===== src/rtl/wb_bram_target.sv =====
// Wishbone target bridging one interconnect slot to a synchronous block RAM with registered RAM pins.
// Latency T0->ack: write 2, read 2+READ_LATENCY, range error 1; one access at a time, cyc low aborts.
module wb_bram_target #(
  parameter int ADDR_WIDTH     = 32,
  parameter int DATA_WIDTH     = 32,
  parameter int BRAM_ADR_WIDTH = 22,
  parameter int DEPTH_WORDS    = 2**BRAM_ADR_WIDTH,
  parameter int READ_LATENCY   = 1,
  parameter int ERR_ENABLE     = 1
) (
  input  logic                      clock,
  input  logic                      reset,
  input  logic [ADDR_WIDTH-1:0]     adr,
  input  logic [DATA_WIDTH-1:0]     dat_w,
  output logic [DATA_WIDTH-1:0]     dat_r,
  input  logic                      cyc,
  input  logic                      stb,
  input  logic                      we,
  input  logic [DATA_WIDTH/8-1:0]   sel,
  output logic                      ack,
  output logic                      err,
  output logic [BRAM_ADR_WIDTH-1:0] bram_adr,
  output logic                      bram_en,
  output logic [DATA_WIDTH/8-1:0]   bram_we,
  output logic [DATA_WIDTH-1:0]     bram_dat_w,
  input  logic [DATA_WIDTH-1:0]     bram_dat_r
);

  localparam int SEL_WIDTH = DATA_WIDTH / 8;
  localparam int OFS       = $clog2(SEL_WIDTH);

  typedef enum logic [1:0] {IDLE, ISSUE, WAIT, RESP} state_t;

  state_t                   state, state_nxt;
  logic [2:0]               cnt, cnt_nxt;
  logic                     req_we;
  logic                     ack_nxt, err_nxt, en_nxt, capture;
  logic [SEL_WIDTH-1:0]     we_nxt;
  logic [BRAM_ADR_WIDTH-1:0] idx;
  logic                     in_range;
  logic                     unused_adr;

  assign idx        = adr[OFS +: BRAM_ADR_WIDTH];
  assign in_range   = ({{(64-BRAM_ADR_WIDTH){1'b0}}, idx} < 64'(DEPTH_WORDS));
  assign unused_adr = ^adr;

  always_ff @(posedge clock or posedge reset) begin
    if (reset) state <= IDLE;
    else       state <= state_nxt;
  end

  // Next-state logic also produces the next values of the registered outputs.
  always_comb begin
    state_nxt = state;
    cnt_nxt   = cnt;
    ack_nxt   = 1'b0;
    err_nxt   = 1'b0;
    en_nxt    = 1'b0;
    we_nxt    = '0;
    capture   = 1'b0;
    case (state)
      IDLE: begin
        if (cyc && stb) begin
          if (!in_range && (ERR_ENABLE != 0)) begin
            state_nxt = RESP;
            err_nxt   = 1'b1;
          end else begin
            state_nxt = ISSUE;
            en_nxt    = 1'b1;
            we_nxt    = we ? sel : '0;
          end
        end
      end
      ISSUE: begin
        if (!cyc) begin
          state_nxt = IDLE;
        end else if (req_we) begin
          state_nxt = RESP;
          ack_nxt   = 1'b1;
        end else begin
          state_nxt = WAIT;
          cnt_nxt   = 3'(READ_LATENCY);
        end
      end
      WAIT: begin
        if (!cyc) begin
          state_nxt = IDLE;
          cnt_nxt   = '0;
        end else if (cnt == 3'd1) begin
          state_nxt = RESP;
          ack_nxt   = 1'b1;
          capture   = 1'b1;
          cnt_nxt   = '0;
        end else begin
          cnt_nxt   = cnt - 3'd1;
        end
      end
      RESP:    state_nxt = IDLE;
      default: state_nxt = IDLE;
    endcase
  end

  // RAM pins only load when an access is actually issued, so rejected requests leave them quiet.
  always_ff @(posedge clock or posedge reset) begin
    if (reset) begin
      cnt        <= '0;
      req_we     <= 1'b0;
      ack        <= 1'b0;
      err        <= 1'b0;
      bram_en    <= 1'b0;
      bram_we    <= '0;
      bram_adr   <= '0;
      bram_dat_w <= '0;
      dat_r      <= '0;
    end else begin
      cnt     <= cnt_nxt;
      ack     <= ack_nxt;
      err     <= err_nxt;
      bram_en <= en_nxt;
      bram_we <= we_nxt;
      if (en_nxt) begin
        bram_adr   <= idx;
        bram_dat_w <= dat_w;
        req_we     <= we;
      end
      if (capture) dat_r <= bram_dat_r;
    end
  end

endmodule


===== config.mk =====
export PLATFORM = asap7
export DESIGN_NAME = wb_bram_target
export DESIGN_NICKNAME = d
export VERILOG_FILES = /design/src/rtl/wb_bram_target.sv
export SDC_FILE = /design/constraint.sdc
export NUM_CORES = 1
export LEC_CHECK = 0
export BUFFER_PORTS_ARGS = -buffer_cell BUFx2_ASAP7_75t_R
export CAP_MARGIN = 20
export CORE_MARGIN = 1
export CORE_UTILIZATION = 50
export CORNER = WC
export CTS_CLUSTER_SIZE = 30
export DETAILED_ROUTE_END_ITERATION = 10
export GPL_ROUTABILITY_DRIVEN = 0
export PLACE_DENSITY = 0.82
export SLEW_MARGIN = 20
export SYNTH_ARGS = -nofsm -noshare
export SYNTH_HDL_FRONTEND = slang
export SYNTH_SLANG_ARGS = --single-unit

===== constraint.sdc =====
# times in ps, capacitances in fF
create_clock -name clock -period 570 [get_ports clock]
set_input_delay 57 -clock clock [delete_from_list [all_inputs] [get_ports clock]]
set_output_delay 57 -clock clock [all_outputs]
set_load 10 [all_outputs]

===== asap7_excerpts/config.mk =====
# Some lines of asap7/config.mk
# The design's config.mk overrides what is set with ?=.
export DONT_USE_CELLS          = *x1p*_ASAP7* *xp*_ASAP7*
export DONT_USE_CELLS          += SDF* ICG*
export PLACE_DENSITY ?= 0.60
export MIN_ROUTING_LAYER       ?= M2
export MIN_CLK_ROUTING_LAYER   ?= M4
export MAX_ROUTING_LAYER       ?= M7

===== asap7_excerpts/tech.lef =====
# Some lines of asap7/lef/asap7_tech_1x_201209.lef
LAYER M1
  TYPE ROUTING ;
  DIRECTION VERTICAL ;
  PITCH 0.036 ;
  WIDTH 0.018 ;
END M1
LAYER M2
  TYPE ROUTING ;
  DIRECTION HORIZONTAL ;
  WIDTH 0.018 ;
  PITCH 0.045 0.036 ;
END M2
LAYER M3
  TYPE ROUTING ;
  DIRECTION VERTICAL ;
  PITCH 0.036 ;
  WIDTH 0.018 ;
END M3
LAYER M4
  TYPE ROUTING ;
  DIRECTION HORIZONTAL ;
  PITCH 0.048 ;
  WIDTH 0.024 ;
END M4
LAYER M5
  TYPE ROUTING ;
  DIRECTION VERTICAL ;
  PITCH 0.048 ;
  WIDTH 0.024 ;
END M5
LAYER M6
  TYPE ROUTING ;
  DIRECTION HORIZONTAL ;
  PITCH 0.064 ;
  WIDTH 0.032 ;
END M6
LAYER M7
  TYPE ROUTING ;
  DIRECTION VERTICAL ;
  PITCH 0.064 ;
  WIDTH 0.032 ;
  TYPE ROUTING ;
  DIRECTION VERTICAL ;
END M7
# Some lines of asap7/lef/asap7sc7p5t_28_R_1x_220121a.lef
SITE asap7sc7p5t
  CLASS CORE ;
  SIZE 0.054 BY 0.270 ;
END asap7sc7p5t

===== asap7_excerpts/setRC.tcl =====
# Some lines of asap7/setRC.tcl
# Resistance in kohm and capacitance in fF, per um of wire. Final timing uses extracted values instead.
set_layer_rc -layer M2 -resistance 4.62311E-02 -capacitance 1.84542E-01
set_layer_rc -layer M3 -resistance 3.63251E-02 -capacitance 1.53955E-01
set_layer_rc -layer M4 -resistance 2.03083E-02 -capacitance 1.89434E-01
set_layer_rc -layer M5 -resistance 1.93005E-02 -capacitance 1.71593E-01
set_layer_rc -layer M6 -resistance 1.18619E-02 -capacitance 1.76146E-01
set_layer_rc -layer M7 -resistance 1.25311E-02 -capacitance 1.47030E-01
set_wire_rc -signal -resistance 3.23151E-02 -capacitance 1.73323E-01
set_wire_rc -clock -resistance 5.13971E-02 -capacitance 1.44549E-01

===== asap7_excerpts/cells.lib =====
/* Parts of the Liberty data used for synthesis and timing (excerpt, values as in the source). It
   holds, for a selection of cell families, the type with the most instances after synthesis. Some
   cells of the worst setup path after synthesis are included. Delay tables are given for some arcs
   of that path, cut to the rows and columns near its slews and loads. Of an arc's conditions, only
   those that set its delay on the path are kept. Further tables are examples, with their first few
   index points only. Units and nominal conditions, the same in each file, are given once. Other
   cells, attributes and tables are omitted. */
/* asap7/lib/NLDM/asap7sc7p5t_AO_RVT_SS_nldm_211120.lib.gz */
library (asap7sc7p5t_AO_RVT_SS_nldm_211120) {
  delay_model : table_lookup;
  capacitive_load_unit (1,ff);
  leakage_power_unit : "1pW";
  time_unit : "1ps";
  voltage_unit : "1V";
  nom_temperature : 100;
  nom_voltage : 0.63;
  operating_conditions (PVT_0P63V_100C) {
    process : 1;
    temperature : 100;
    voltage : 0.63;
  }
  lu_table_template (delay_template_7x7_x1) {
    variable_1 : input_net_transition;
    variable_2 : total_output_net_capacitance;
  }
  cell (AO21x1_ASAP7_75t_R) {
    area : 0.08748;
    pin (Y) {
      direction : output;
      function : "(A1 * A2) + (B)";
      max_capacitance : 46.08;
      timing () {
        related_pin : "A2";
        timing_sense : positive_unate;
        timing_type : combinational;
        cell_rise (delay_template_7x7_x1) {
          index_1 ("20, 40");
          index_2 ("0.72, 1.44");
          values ( \
            "29.2245, 34.4322", \
            "34.8006, 40.0565" \
          );
        }
      }
    }
    pin (A1) {
      direction : input;
      capacitance : 0.514506;
      rise_capacitance : 0.514506;
      fall_capacitance : 0.50706;
    }
    pin (A2) {
      direction : input;
      capacitance : 0.528252;
      rise_capacitance : 0.528014;
      fall_capacitance : 0.528252;
    }
    pin (B) {
      direction : input;
      capacitance : 0.529141;
      rise_capacitance : 0.525341;
      fall_capacitance : 0.529141;
    }
  }
}
/* asap7/lib/NLDM/asap7sc7p5t_INVBUF_RVT_SS_nldm_220122.lib.gz */
library (asap7sc7p5t_INVBUF_RVT_SS_nldm_211120) {
  lu_table_template (delay_template_7x7_x1) {
    variable_1 : input_net_transition;
    variable_2 : total_output_net_capacitance;
  }
  cell (INVx1_ASAP7_75t_R) {
    area : 0.04374;
    leakage_power () {
      value : 707.158;
    }
    pin (Y) {
      direction : output;
      function : "!A";
      max_capacitance : 46.08;
    }
    pin (A) {
      direction : input;
      capacitance : 0.578766;
      rise_capacitance : 0.578766;
      fall_capacitance : 0.578112;
    }
  }
  cell (INVx2_ASAP7_75t_R) {
    area : 0.05832;
    pin (Y) {
      direction : output;
      function : "!A";
      max_capacitance : 92.16;
      timing () {
        related_pin : "A";
        timing_sense : negative_unate;
        timing_type : combinational;
        cell_rise (delay_template_7x7_x1) {
          index_1 ("40, 80, 160");
          index_2 ("1.44, 2.88");
          values ( \
            "19.1038, 26.0429", \
            "25.2373, 34.8508", \
            "33.0349, 46.119" \
          );
        }
      }
    }
    pin (A) {
      direction : input;
      capacitance : 1.10936;
      rise_capacitance : 1.10936;
      fall_capacitance : 1.10765;
    }
  }
}
/* asap7/lib/NLDM/asap7sc7p5t_OA_RVT_SS_nldm_211120.lib.gz */
library (asap7sc7p5t_OA_RVT_SS_nldm_211120) {
  lu_table_template (delay_template_7x7_x1) {
    variable_1 : input_net_transition;
    variable_2 : total_output_net_capacitance;
  }
  cell (OA21x2_ASAP7_75t_R) {
    area : 0.10206;
    leakage_power () {
      value : 2495.68;
    }
    pin (Y) {
      direction : output;
      function : "(A1 * B) + (A2 * B)";
      max_capacitance : 92.16;
      timing () {
        related_pin : "B";
        timing_sense : positive_unate;
        timing_type : combinational;
        when : "(A1 * !A2)";
        cell_rise (delay_template_7x7_x1) {
          index_1 ("10, 20");
          index_2 ("1.44, 2.88");
          values ( \
            "32.7354, 38.5181", \
            "35.238, 41.0318" \
          );
        }
      }
    }
    pin (A1) {
      direction : input;
      capacitance : 0.513005;
      rise_capacitance : 0.508331;
      fall_capacitance : 0.513005;
    }
    pin (A2) {
      direction : input;
      capacitance : 0.542924;
      rise_capacitance : 0.542924;
      fall_capacitance : 0.542145;
    }
    pin (B) {
      direction : input;
      capacitance : 0.531608;
      rise_capacitance : 0.531608;
      fall_capacitance : 0.525547;
    }
  }
}
/* asap7/lib/NLDM/asap7sc7p5t_SEQ_RVT_SS_nldm_220123.lib */
library (asap7sc7p5t_SEQ_RVT_SS_nldm_220123) {
  lu_table_template (delay_template_7x7) {
    variable_1 : input_net_transition;
    variable_2 : total_output_net_capacitance;
  }
  power_lut_template (passive_power_template_7x1) {
    variable_1 : input_transition_time;
  }
  cell (DFFASRHQNx1_ASAP7_75t_R) {
    area : 0.37908;
    leakage_power () {
      value : 4004.39;
    }
    pin (QN) {
      direction : output;
      function : "IQN";
      max_capacitance : 46.08;
      timing () {
        related_pin : "CLK";
        timing_sense : non_unate;
        timing_type : rising_edge;
        cell_fall (delay_template_7x7) {
          index_1 ("5, 10");
          index_2 ("2.88, 5.76, 11.52");
          values ( \
            "103.894, 124.444, 157.11", \
            "105.75, 126.286, 158.988" \
          );
        }
      }
    }
    pin (CLK) {
      direction : input;
      capacitance : 0.433982;
      rise_capacitance : 0.433982;
      fall_capacitance : 0.433396;
      internal_power () {
        when : "(!D * !RESETN * !SETN * !QN)";
        rise_power (passive_power_template_7x1) {
          index_1 ("5, 10");
          values ( \
            "0.212268, 0.210696" \
          );
        }
      }
    }
    pin (D) {
      direction : input;
      capacitance : 0.527811;
      rise_capacitance : 0.527811;
      fall_capacitance : 0.521693;
    }
    pin (RESETN) {
      direction : input;
      capacitance : 0.704025;
      rise_capacitance : 0.704025;
      fall_capacitance : 0.701066;
    }
    pin (SETN) {
      direction : input;
      capacitance : 1.02641;
      rise_capacitance : 1.02641;
      fall_capacitance : 1.0259;
    }
    ff (IQN,IQNN) {
      clear : "!SETN";
      clocked_on : "CLK";
      next_state : "!D";
      preset : "!RESETN";
    }
  }
}

# Cells and area after synthesis, for the excerpt's cell types
# synth_cell_usage
cell	n	area_um2
DFFASRHQNx1	98	37.150
INVx1	97	4.243
OA21x2	89	9.083
AO21x1	37	3.237
INVx2	2	0.117
other types (15)	105	10.221
all cells	428	64.050

# Worst setup path after synthesis, arc by arc
# OpenSTA, ideal clock, no wires.
# synth_launch
path_kind	reg-to-reg
launch_clock_arrival_ps	0.0
# synth_path_arcs
cell	arc	edges	in_slew_ps	load_fF	arc_delay_ps	t_out_ps
DFFASRHQNx1	CLK->QN	rise->fall	0.0	5.55	121.1	121.1
INVx2	A->Y	fall->rise	85.0	1.38	25.3	146.4
AND5x2	A->Y	rise->rise	31.4	7.38	73.7	220.1
BUFx6f	A->Y	rise->rise	66.9	5.28	42.1	262.2
AO21x1	A2->Y	rise->rise	20.7	0.53	28.0	290.3
OA21x2	B->Y	rise->rise	17.6	0.53	31.0	321.2
# synth_path_end
arrival_ps	321.2
required_ps	536.0
path_slack_ps	214.8

==> reports/results.tsv <==
stage	metric	value	unit
run_status	status	complete, no violations	
floorplan	rows	41	
cts	cts_tree	done	
logic_synthesis	synth_warnings	1	
grt	m4_usage	3.088	%
finish	area_delta_synth_final	36.08	%
logic_synthesis	synthTopCellsByArea	DFFASRHQNx1 (58%), OA21x2 (14%), OR2x2 (7.5%)	
timing	rsz0062_at_grt	false	
critical_path	cp.required	634	ps
timing	whs	11.97	ps
cts	clock-root-buffer	BUFx4	
finish	final_common_cell	BUFx2	
grt	grt.busiest_layer	M2	
grt	first_global_vias	4780	
finish	final_util	69.76	%
finish	final_nets	852	
timing	slew_headroom	33.46	%
routing	firstDrtPassIters	3	
run	cap_viol_max_count	0	
power	vdd_drop_max	0.008598	V
floorplan	design.portCount	198	
timing	finalCritPeriodShare	75.51	%
placed_design	portBuffers	186	
grt	grt_use_total	9.616	%
timing	finalSetupTns	0	ps
routing	drc	0	
power	p_leak	823.5	nW
routing	routed_wl	1.400	mm
grt	m2_usage	19.68	%
critical_path	critical_path.startpoint_type	register	
power	power	0.8391	mW
logic_synthesis	netlist_instances	428	
floorplan	die-width	13.32	µm
critical_path	crit_chain	NAND3x2 > BUFx3 > OR2x2 > OA21x2	
cts	cts_inserted_buffers	9	
placed_design	dp_hpwl	1.021	mm
logic_synthesis	synth_top_area_share	58.00	%
timing	hold_viol	0	
floorplan	coreArea	124.9	µm²
logic_synthesis	yosysTopAreaCell	DFFASRHQNx1	
cts	postCtsSetupBuffers	0	
timing	tightest_slew	212.9	ps
critical_path	path_max_fanout	55	
timing	drv_slew	0	
floorplan	dieHeight	13.32	µm
logic_synthesis	synth_area_per_cell	0.1496	µm²
cts	clkTransAtPathRegs	38	ps
critical_path	cp.arrival	494	ps
floorplan	initial_core_util	51.27	%
timing	min_period	430.4	ps
routing	vias_per_cell	5.878	
cts	cts.sinks	98	
grt	grt-ovfl-total	0	
critical_path	path_delay_family	flip-flops	
grt	grt_use_m3	19.36	%
finish	drive_above_1_share	54.47	%
min_path	hold_class	input pin to asynchronous set/reset pin	
critical_path	path_class	register to register	
power	p_per_area	9627	mW/mm²
critical_path	worst-path-buf-inv	1	
grt	grt_pass1_wl	2.224	mm
floorplan	fp.dieArea	177.4	µm²
grt	grt_max_degree	74	
routing	vias	4885	
cts	worstSkewPairLatency	92	ps
timing	fmax	2.323	GHz
logic_synthesis	ys_seq_area_share	58.00	%
cts	cts-resized-gates	0	
cts	holdBufCountCts	40	
finish	final_cells	831	
timing	worst_clock_skew	5.595	ps
cts	clk_path_buf_depth	2	
logic_synthesis	synth-seq-cells	98	
timing	finalSetupViolCount	0	
critical_path	worstSetupEndpointType	register	
routing	drtIter0Drc	135	
placed_design	dp.cells	775	
critical_path	cp_slowest_cell	DFFASRHQNx1	
routing	drtAntennaViolNets	0	
finish	final_cell_mix	BUFx2 (231), DFFASRHQNx1 (98), TIEHIx1 (98), INVx1 (96), OA21x2 (89)	
finish	num_antenna_cells	0	
logic_synthesis	yosysUniqueCellTypes	20	
cts	htree_levels	3	
critical_path	slowest_delay	138	ps
logic_synthesis	synth_area	64.05	µm²
routing	routedWlPerCell	1.685	µm
[worst reg2reg max path, delay by kind of cell (launching register included)]
family                 cells  stage delay, ps
AND/OR/NAND/NOR            2             142
flip-flops                 1             138
AO/OA/AOI/OAI              1              33
buffers and inverters      1              90
[area by class of cell]
type                            instances  area, µm²
Clock buffer                           13      1.341
Tap cell                               82      2.391
Fill cell                             626      37.78
Sequential cell                        98      37.15
Inverter                              100      4.476
Timing Repair Buffer                  234      17.64
Multi-Input combinational cell        205      19.83
Tie cell                               99      4.330
[synthesized netlist by cell type, drive strengths merged]
| master | n |
|---|---|
| AND2 | 8 |
| AND3 | 6 |
| AND4 | 1 |
| AND5 | 1 |
| AO21 | 37 |
| AO221 | 1 |
| BUF | 23 |
| DFFASRHQN | 98 |
| INV | 100 |
| NAND2 | 1 |
| NAND3 | 1 |
| NOR2 | 3 |
| OA21 | 89 |
| OA211 | 2 |
| OR2 | 55 |
| TIEHI | 1 |
| TIELO | 1 |
[layer usage]
| metal | vias up | wire length (µm) |
|---|---|---|
| M6 | 0 | 0 |
| M5 | 0 | 115 |
| M3 | 368 | 697 |
| M1 | 1842 | - |
| M2 | 2553 | 450 |
| M7 | - | 0 |
| M4 | 122 | 137 |
[per-stage QoR]
| stage | setup WS [ps] | area, µm² |
|---|---|---|
| final | 139.6 | 87.16 |
| after global routing | 135.9 | 87.16 |
| after CTS | 155.8 | 86.53 |
| after detailed placement | 161.3 | 82.27 |
| after global placement | 164.5 | 82.27 |
| after floorplan | 54.21 | 68.29 |
[logic make-up (layout without fill, tap and decap cells)]
| logic type | Yosys count | in the layout | synth area share (%) |
|---|---|---|---|
| buf+inv | 123 | 347 | 10.90 |
| other cells | 2 | 99 | 0.1366 |
| flops | 98 | 98 | 58.00 |
| simple gates | 76 | 76 | 11.13 |
| compound gates | 129 | 129 | 19.83 |
[power by group]
| group | total (mW) | leakage (nW) | switching [mW] | internal (mW) |
|---|---|---|---|---|
| sequential | 0.269 | 251 | 0.0227 | 0.246 |
| combinational | 0.492 | 551 | 0.333 | 0.159 |
| clock | 0.0778 | 21.9 | 0.0457 | 0.0321 |
[state kept, by name (all words and copies together), names as in the netlist]
signal and count:
dat_r 32, bram_en 1, req_we 1, bram_we 4
ack 1, bram_adr 22, bram_dat_w 32, cnt 3
state 2
[final timing paths]
kind / startpoint / end / slack, ps / cells after the start
worst max register to register: state[1] / bram_dat_w[18] / 140 / 4
worst min register to register: bram_adr[9] / bram_adr[9] / 105 / 2
max in group asynchronous: reset / dat_r[3] / 400 / 5
worst min-delay path: reset / bram_dat_w[19] / 12 / 3
min in group clock: dat_w[11] / bram_dat_w[11] / 15 / 3
worst max-delay path: state[1] / bram_dat_w[18] / 140 / 4
Note: power is estimated with default switching activity, not from simulation.
